`src/rtl/frame_parser_pkg.sv`:
```
// rtl/frame_parser_pkg.sv - frame parser state encoding and default parameters (FRAME_PARSER_CHK_EN adds CHK)
package frame_parser_pkg;

  localparam logic [7:0] DEF_SYNC_BYTE = 8'hA5;
  localparam int         DEF_MAX_LEN   = 16;
  localparam int         DEF_TIMEOUT   = 64;

`ifdef FRAME_PARSER_CHK_EN
  typedef enum logic [1:0] {
    ST_IDLE    = 2'd0,
    ST_LEN     = 2'd1,
    ST_PAYLOAD = 2'd2,
    ST_CHK     = 2'd3
  } state_t;
`else
  typedef enum logic [1:0] {
    ST_IDLE    = 2'd0,
    ST_LEN     = 2'd1,
    ST_PAYLOAD = 2'd2
  } state_t;
`endif

  function automatic logic len_legal(input logic [7:0] len, input logic [7:0] max_len);
    return (len != 8'd0) && (len <= max_len);
  endfunction

endpackage

```
`src/rtl/frame_timer.sv`:
```
// rtl/frame_timer.sv - in-frame idle counter; expired pulses on the TIMEOUT-th consecutive enabled cycle
module frame_timer
  import frame_parser_pkg::*;
#(
  parameter int TIMEOUT = DEF_TIMEOUT
) (
  input  logic clk_100M,
  input  logic rst,
  input  logic clear,
  input  logic enable,
  output logic expired
);

  localparam logic [9:0] LAST = 10'(TIMEOUT - 1);

  logic [9:0] cnt;

  assign expired = enable && !clear && (cnt == LAST);

  always_ff @(posedge clk_100M or posedge rst) begin
    if (rst) begin
      cnt <= 10'd0;
    end else if (clear || expired) begin
      cnt <= 10'd0;
    end else if (enable) begin
      cnt <= cnt + 10'd1;
    end
  end

endmodule

```
`src/rtl/frame_parser.sv`:
```
// rtl/frame_parser.sv - SYNC/LEN/payload[/checksum] frame parser; checksum stage built only with FRAME_PARSER_CHK_EN
module frame_parser
  import frame_parser_pkg::*;
#(
  parameter logic [7:0] SYNC_BYTE = DEF_SYNC_BYTE,
  parameter int         MAX_LEN   = DEF_MAX_LEN,
  parameter int         TIMEOUT   = DEF_TIMEOUT
) (
  input  logic       clk_100M,
  input  logic       rst,
  input  logic [7:0] data_in,
  input  logic       data_valid,
  output logic [7:0] payload_out,
  output logic       payload_valid,
  output logic       frame_done,
  output logic       chk_err,
  output logic       len_err,
  output logic       timeout,
  output logic       busy
);

  localparam logic [7:0] MAX_LEN_B = 8'(MAX_LEN);

  state_t     state_q, state_d;
  logic [7:0] len_q, len_d;
  logic [7:0] cnt_q, cnt_d;
  logic [7:0] payload_d;
  logic       payload_valid_d, frame_done_d, len_err_d, timeout_d;
  logic       expired;

`ifdef FRAME_PARSER_CHK_EN
  logic [7:0] sum_q, sum_d;
  logic       chk_err_d;
`endif

  assign busy = (state_q != ST_IDLE);

  // Any accepted byte restarts the idle count, so a byte arriving on the expiry cycle wins.
  frame_timer #(.TIMEOUT(TIMEOUT)) u_timer (
    .clk_100M (clk_100M),
    .rst      (rst),
    .clear    (data_valid || (state_q == ST_IDLE)),
    .enable   ((state_q != ST_IDLE) && !data_valid),
    .expired  (expired)
  );

  always_comb begin
    state_d         = state_q;
    len_d           = len_q;
    cnt_d           = cnt_q;
    payload_d       = payload_out;
    payload_valid_d = 1'b0;
    frame_done_d    = 1'b0;
    len_err_d       = 1'b0;
    timeout_d       = 1'b0;
`ifdef FRAME_PARSER_CHK_EN
    sum_d           = sum_q;
    chk_err_d       = 1'b0;
`endif
    case (state_q)
      ST_IDLE: begin
        if (data_valid && (data_in == SYNC_BYTE)) state_d = ST_LEN;
      end
      ST_LEN: begin
        if (data_valid) begin
          if (len_legal(data_in, MAX_LEN_B)) begin
            len_d   = data_in;
            cnt_d   = 8'd0;
`ifdef FRAME_PARSER_CHK_EN
            sum_d   = 8'd0;
`endif
            state_d = ST_PAYLOAD;
          end else begin
            len_err_d = 1'b1;
            state_d   = ST_IDLE;
          end
        end else if (expired) begin
          timeout_d = 1'b1;
          state_d   = ST_IDLE;
        end
      end
      ST_PAYLOAD: begin
        if (data_valid) begin
          payload_d       = data_in;
          payload_valid_d = 1'b1;
          cnt_d           = cnt_q + 8'd1;
`ifdef FRAME_PARSER_CHK_EN
          sum_d           = sum_q + data_in;
          if (cnt_q == len_q - 8'd1) state_d = ST_CHK;
`else
          if (cnt_q == len_q - 8'd1) begin
            frame_done_d = 1'b1;
            state_d      = ST_IDLE;
          end
`endif
        end else if (expired) begin
          timeout_d = 1'b1;
          state_d   = ST_IDLE;
        end
      end
`ifdef FRAME_PARSER_CHK_EN
      ST_CHK: begin
        if (data_valid) begin
          frame_done_d = 1'b1;
          chk_err_d    = (data_in != sum_q);
          state_d      = ST_IDLE;
        end else if (expired) begin
          timeout_d = 1'b1;
          state_d   = ST_IDLE;
        end
      end
`endif
      default: state_d = ST_IDLE;
    endcase
  end

  always_ff @(posedge clk_100M or posedge rst) begin
    if (rst) begin
      state_q       <= ST_IDLE;
      len_q         <= 8'd0;
      cnt_q         <= 8'd0;
      payload_out   <= 8'h00;
      payload_valid <= 1'b0;
      frame_done    <= 1'b0;
      len_err       <= 1'b0;
      timeout       <= 1'b0;
    end else begin
      state_q       <= state_d;
      len_q         <= len_d;
      cnt_q         <= cnt_d;
      payload_out   <= payload_d;
      payload_valid <= payload_valid_d;
      frame_done    <= frame_done_d;
      len_err       <= len_err_d;
      timeout       <= timeout_d;
    end
  end

`ifdef FRAME_PARSER_CHK_EN
  always_ff @(posedge clk_100M or posedge rst) begin
    if (rst) begin
      sum_q   <= 8'd0;
      chk_err <= 1'b0;
    end else begin
      sum_q   <= sum_d;
      chk_err <= chk_err_d;
    end
  end
`else
  assign chk_err = 1'b0;
`endif

endmodule

```
`config.mk`:
```
export PLATFORM = ihp-sg13g2
export DESIGN_NAME = frame_parser
export DESIGN_NICKNAME = d
export VERILOG_FILES = /design/src/rtl/frame_parser_pkg.sv /design/src/rtl/frame_timer.sv /design/src/rtl/frame_parser.sv
export SDC_FILE = /design/constraint.sdc
export NUM_CORES = 1
export LEC_CHECK = 0
export BUFFER_PORTS_ARGS = -buffer_cell sg13g2_buf_2
export CAP_MARGIN = 25
export CORE_ASPECT_RATIO = 0.75
export CORE_MARGIN = 35
export CORE_UTILIZATION = 35
export CTS_CLUSTER_DIAMETER = 100
export DETAILED_ROUTE_END_ITERATION = 16
export MAX_ROUTING_LAYER = Metal4
export PLACE_DENSITY_LB_ADDON = 0.05
export SLEW_MARGIN = 20
export SYNTH_ARGS = -nofsm -noshare
export SYNTH_HDL_FRONTEND = slang
export SYNTH_SLANG_ARGS = --single-unit
```
`constraint.sdc`:
```
create_clock -name clk_100M -period 1.1 [get_ports clk_100M]
set_clock_uncertainty 0.05 [all_clocks]
set_input_delay 0.165 -clock clk_100M [delete_from_list [all_inputs] [get_ports clk_100M]]
set_output_delay 0.165 -clock clk_100M [all_outputs]
set_load 0.01 [all_outputs]
```
==> key figures, run 1 <==
Status
  – Outcome: finished, violations left
  – Violated checks: setup timing

Synthesis
  – Top FF cell, synth: dfrbpq_1
  – Xor/xnor cell area share of the yosys netlist: 0.0712
  – Synth Area per Inst: 18.6 um^2
  – Synth Instances: 197
  – Synth Register Bits: 40
  – Post-Syn Nets: about 210
  – Largest family of logic cells by synthesized area: simple AND/OR/NAND/NOR gates
  – Post-synthesis sequential area ratio: 0.534
  – Warnings from Yosys: 1
  – Compound-Gate Fraction of Synth Area: 0.0529
  – Most common cell in the netlist: dfrbpq_1
  – Multiplexer share of the synthesized area: 0.0895
  – Synth cell count leaders: dfrbpq_1 (40), mux2_1 (17), nor2_1 (17)
  – Syn Std Cell Area: 3670 um^2
  – Post-synthesis simple-gate area fraction: 0.215
  – Area leader, netlist: dfrbpq_1
  – Top-area cell type share of the netlist area: 0.534
  – Number of distinct library cells after synthesis: 31
  – Synth area leaders: dfrbpq_1 (53%), mux2_1 (8.4%), xor2_1 (4.0%)

Finish
  – Final core utilization: 0.458
  – Fraction of layout cells with a size suffix above 1: 0.238
  – Area grow syn2layout: 22.5%
  – # diodes: 0
  – Post-Layout Cell Count: 282
  – Final net count: 295

Routing
  – Drt drc: 0
  – Routed wire length per instance: ~27 um
  – Via Count: about 1.6k
  – DRT Pass-1 Iters: 4
  – Metal3 routed WL: between 3 and 4 mm
  – Via density: 5.84
  – Metal4 Routed Length: roughly 57 um
  – Routed wire length: 7.60 mm
  – DRT Metal2 WL: approximately 3.9 mm
  – Final ANT Viol Nets: 0
  – Initial drt markers: 67

Clock tree
  – CTS sink cnt: 40
  – Later-pin clock latency in the skew report: ~0.23 ns
  – Clock slew at the register clock pins of the worst setup and hold paths: roughly 0.050 ns
  – Root Buffer: buf_4
  – H-Tree Depth: 3
  – CTS buffer count: 9
  – CTS tree: done
  – CTS Hold Bufs: 0
  – Clock Tree Buf Depth: 2

Worst setup path
  – Critical path required time: 1.14 ns
  – R2r setup slk: -0.04 ns
  – Kind of critical path: flip-flop to flip-flop
  – Crit end category: flip-flop
  – Reg2Reg Depth: 8
  – Worst Setup Start Kind: flip-flop
  – Critical Path AT: about 1.2 ns
  – Worst path bufs/invs: 3
  – Slowest cell on the critical path: dfrbpq_2
  – R2R Path Start: len_q[1]$_DFFE_PP0P_
  – CP max FO: 4
  – Reg-to-reg endpoint: state_q[1]$_DFFE_PP0P_
  – CP max stage delay: 0.21 ns
  – WP depth: 8
  – Critical path cell sequence: nor3_1 > buf_2 > buf_1 > o21ai_1 > o21ai_1 > nor3_2 > buf_1 > a221oi_1
  – Delay-heaviest family, CP: buffers and inverters
  – Critical Path Start: len_q[1]$_DFFE_PP0P_

Power and ir drop
  – P per Cell Area: around 730 nW/um^2
  – Leakage: 353 nW
  – Worst VDD drop: 8.06 mV

Timing
  – Unrepaired setup endpoints after global routing: yes
  – Final setup viols: 2
  – Relative slew margins: 0.912
  – Setup WS post-layout: -0.0390 ns
  – Final hold vios: 0
  – Final Cycle Share: 1.04
  – Min Clock Period, post-route: between 1 and 1.5 ns
  – Maximum clock frequency: 878 MHz
  – Worst-Margin Slew: 0.220 ns
  – Final Max Slew Viols: 0
  – Max-fanout violation count: 0

Placed design
  – Setup Slack @ Placement: -0.128 ns
  – GP Congestion: 0.608
  – Placed instance count: approximately 270
  – Detailed Place HPWL: 6.02 mm
  – Port bufs: 23

Worst hold path
  – Hold Path Depth: 2
  – Hold crit path type: input pin to flip-flop
  – Worst min-delay path startpoint: data_valid
  – Worst Hold Endpoint: timeout$_DFF_PP0_

Floorplan
  – Die area: 29900 um^2
  – Die H: 159 um
  – FP Rows: 22
  – N_taps: 0
  – Ports: 25
  – Die width: 188 um
  – Initial core utilization: 0.374
  – Core region area: 9820 um^2

Global route
  – Vias in the first global route: approximately 1.8k
  – Largest net degree at the start of global routing: 9
  – Global-route wire length before repair: 11.6 mm
  – GRT overflow: 0
  – Gr usage total: 0.0475
  – Initial antenna violation count: 0

Run
  – Total of max-cap violations: 0
==> registers in the layout, summed over array words and instances, names as in the netlist <==
signal         count
len_q              8
payload_valid      1
payload_out        8
u_timer.cnt       10
timeout            1
len_err            1
state_q            2
frame_done         1
cnt_q              8
==> metrics by stage <==
stage	hold slack, ns	TNS [ns]	cell area, um^2	total power, mW
after floorplan	0.204	0	3670	2.48
after global placement	0.214	-1.18	4270	2.66
after detailed placement	0.215	-1.19	4270	2.67
after CTS	0.0393	-0.0969	4440	3.32
after global routing	0.0180	-0.309	4500	3.43
final	0.0413	-0.0601	4500	3.30
==> what timing repair did <==
action,in CTS,in global routing
endpoints found under the hold margin,0,0
pin swaps,5,6
setup endpoints to repair,5,16
resized for setup,10,10
setup buffers,1,3
==> area by class of cell <==
class,count,area [um^2]
fill,587,5320
sequential,40,1980
multi-input combinational,139,1610
timing repair buffer,83,709
clock buffer,9,131
inverter,10,58.1
tie,1,7.26
==> cells by family (layout without fill, tap and decap cells) <==
logic type	Yosys count	after routing
xor+xnor	18	18
flops	40	40
simple gates	85	85
other cells	1	1
compound gates	18	18
buf+inv	17	102
mux	18	18
==> worst max-delay path by stage <==
stage | end | slack [ns]
global route | state_q[1]$_DFFE_PP0P_ | -0.12
finish | state_q[1]$_DFFE_PP0P_ | -0.04
global placement | cnt_q[2]$_DFFE_PP0P_ | -0.12
floorplan | state_q[1]$_DFFE_PP0P_ | 0.02
detailed placement | cnt_q[2]$_DFFE_PP0P_ | -0.13
CTS | state_q[1]$_DFFE_PP0P_ | -0.05
==> metal layers <==
layer | part of all wire | GRT usage
Metal2 | 0.51 | 0.0774
Metal3 | 0.48 | 0.0615
Metal4 | 0.0075 | 0
Metal5 | 0 | -
==> power breakdown <==
group | internal (mW) | switching (mW)
Combinational | 0.225 | 0.227
Clock | 0.300 | 0.324
Sequential | 2.15 | 0.0787
==> cell usage in the layout (no fill, tap or decap), types with 10 or more instances in the layout <==
cell type  count
buf_1         49
dfrbpq_1      29
buf_2         29
mux2_1        17
nor2_1        16
buf_4         12
nand3_1       11
dfrbpq_2      11
nand2_1       10
xor2_1        10
(Power assumes the default switching activity.)
==> run 2: changes to the inputs <==
--- a/config.mk
+++ b/config.mk
@@ -13,7 +13,7 @@
 export CTS_CLUSTER_DIAMETER = 100
 export DETAILED_ROUTE_END_ITERATION = 16
 export MAX_ROUTING_LAYER = Metal4
-export PLACE_DENSITY_LB_ADDON = 0.05
+export PLACE_DENSITY = 0.53
 export SLEW_MARGIN = 20
 export SYNTH_ARGS = -nofsm -noshare
 export SYNTH_HDL_FRONTEND = slang
==> run 2 against run 1 <==
  * The flow now finishes without violations
  * Hold slack gained 0.12 ns
  * Critical path depth shrank 3
  * Global-route usage fell by 0.25 points
  * Cell count shrank 0.71%
  * Utilization decreased by 0.30 points
  * Clock power down 2%
  * Combinational power fell by 2%
  * Critical path type unchanged
==> key figures, run 2 (synthesized netlist as in run 1, its figures left out) <==
Clock tree
  – CTS sink cnt: 40
  – H-Tree Depth: 3
  – Clock Tree Buf Depth: 2
  – Root Buffer: buf_4
  – Later-pin clock latency in the skew report: about 0.23 ns
  – CTS tree: done
  – Clock slew at the register clock pins of the worst setup and hold paths: 0.04 ns
  – CTS Hold Bufs: 0
  – CTS buffer count: 9

Routing
  – Initial drt markers: 54
  – Via Count: about 1.6k
  – Drt drc: 0
  – Final ANT Viol Nets: 0
  – Routed wire length: 7.06 mm
  – Via density: 5.76
  – Routed wire length per instance: 25.2 um
  – DRT Pass-1 Iters: 4

Worst setup path
  – Kind of critical path: flip-flop to flip-flop
  – Reg2Reg Depth: 5
  – Critical Path AT: 1.14 ns
  – R2r setup slk: 0.004 ns
  – CP max FO: 4
  – Worst Setup Start Kind: flip-flop
  – R2R Path Start: len_q[3]$_DFFE_PP0P_
  – Reg-to-reg endpoint: state_q[1]$_DFFE_PP0P_
  – Crit end category: flip-flop
  – Critical path required time: about 1.1 ns

Global route
  – Vias in the first global route: around 1.7k
  – Global-route wire length before repair: 10.9 mm
  – GR peak layer: Metal2
  – Largest net degree at the start of global routing: 9
  – Gr usage total: 0.0450
  – Metal3 Usage GRT: 0.0633
  – Metal2 usage: 0.0671
  – Initial antenna violation count: 0
  – GRT overflow: 0
  – Metal4 usage: 0

Power and ir drop
  – P per Cell Area: ~730 nW/um^2
  – Net Sw Frac: 0.186
  – Sequential Power Share: 0.678
  – Leakage: 355 nW
  – Internal: roughly 2.7 mW
  – Worst VDD drop: 15.8 mV
  – Psw: 0.610 mW
  – Logic pwr share: 0.135
  – Clock share of power: 0.187

Placed design
  – Detailed Place HPWL: 5.67 mm
  – Port bufs: 23
  – GP Congestion: 0.610

Floorplan
  – Die H: 159 um
  – Core region area: 9820 um^2
  – FP Rows: 22
  – Die area: 29900 um^2
  – Initial core utilization: 0.374
  – N_taps: 0
  – Ports: 25
  – Die width: ~190 um

Timing
  – Maximum clock frequency: roughly 900 MHz
  – Final setup viols: 0
  – Worst-Margin Slew: around 0.20 ns
  – Min Clock Period, post-route: 1.10 ns
  – Final Max Slew Viols: 0
  – Max-fanout violation count: 0
  – Setup TNS: 0 ns
  – Final Cycle Share: 0.996
  – Relative slew margins: 0.920
  – Hold Slack: approximately 0.16 ns
  – Unrepaired setup endpoints after global routing: yes
  – Final hold vios: 0

Worst hold path
  – Hold Path Depth: 3
  – Worst Hold Endpoint: payload_out[6]$_DFFE_PP0P_
  – Worst min-delay path startpoint: data_in[6]
  – Hold crit path type: input pin to flip-flop

Finish
  – Final net count: 293
  – Fraction of layout cells with a size suffix above 1: 0.250
  – Area grow syn2layout: 21.7%
  – # diodes: 0
  – Largest register FFs: 10
  – Largest reg by FF count: u_timer.cnt
  – Most frequent cells in the layout: buf_2 (39), buf_1 (39), dfrbpq_1 (35)

Run
  – Total of max-cap violations: 0

Status
  – Outcome: finished, final reports clean
[run 2: area by class of cell]
| class | instances | area (um^2) |
|---|---|---|
| tie | 1 | 7.26 |
| sequential | 40 | 1970 |
| multi-input combinational | 139 | 1610 |
| clock buffer | 9 | 131 |
| inverter | 10 | 58.1 |
| timing repair buffer | 81 | 689 |
| fill | 600 | 5350 |
[run 2: per-stage QoR]
stage / instance area (um^2) / power (mW) / setup WS, ns / utilization / cells
6_report: 4470 / 3.27 / 0.00412 / 0.455 / 280
5_1_grt: 4470 / 3.41 / -0.0930 / 0.455 / 280
4_1_cts: 4400 / 3.29 / -0.00611 / 0.448 / 277
3_5_place_dp: 4250 / 2.66 / -0.139 / 0.432 / 267
3_3_place_gp: 4250 / 2.66 / -0.122 / 0.432 / 267
2_1_floorplan: 3670 / 2.48 / 0.0174 / - / 197
[run 2: layer usage]
metal   vias up  wire (um)
Metal1      878          -
Metal2      709       3290
Metal3       26       3650
Metal4        0        126
Metal5        -          0
[run 2: repair_timing]
item | in CTS | in global routing
endpoints found under the setup margin | 4 | 15
gates resized for setup | 4 | 16
setup buffers | 1 | 3
pin swaps | 5 | 5
[run 2: how the worst max path moves through the flow]
| stage | startpoint | to | slack [ns] | cells after the start |
|---|---|---|---|---|
| final | len_q[3]$_DFFE_PP0P_ | state_q[1]$_DFFE_PP0P_ | 0.004 | 5 |
| after global routing | cnt_q[0]$_DFFE_PP0P_ | cnt_q[7]$_DFFE_PP0P_ | -0.09 | 6 |
| after CTS | state_q[1]$_DFFE_PP0P_ | cnt_q[7]$_DFFE_PP0P_ | -0.006 | 6 |
| after detailed placement | data_in[2] | len_q[3]$_DFFE_PP0P_ | -0.14 | 7 |
| after global placement | data_in[2] | len_q[0]$_DFFE_PP0P_ | -0.12 | 7 |
| after floorplan | len_q[1]$_DFFE_PP0P_ | state_q[1]$_DFFE_PP0P_ | 0.02 | 5 |
[run 2: power groups by stage]
stage | clock [mW] | combinational, mW | sequential (mW)
final | 0.612 | 0.443 | 2.22
after detailed placement | 0 | 0.431 | 2.23
after CTS | 0.638 | 0.439 | 2.21
after floorplan | 0 | 0.221 | 2.26
after global placement | 0 | 0.430 | 2.23
after global routing | 0.684 | 0.491 | 2.23
[run 2: worst max-delay path, cell delays in order (launching register included)]
cell      delay, ns
dfrbpq_1       0.22
nor3_1         0.16
a21oi_1        0.12
or3_1          0.16
a221oi_1       0.15
a221oi_1       0.10
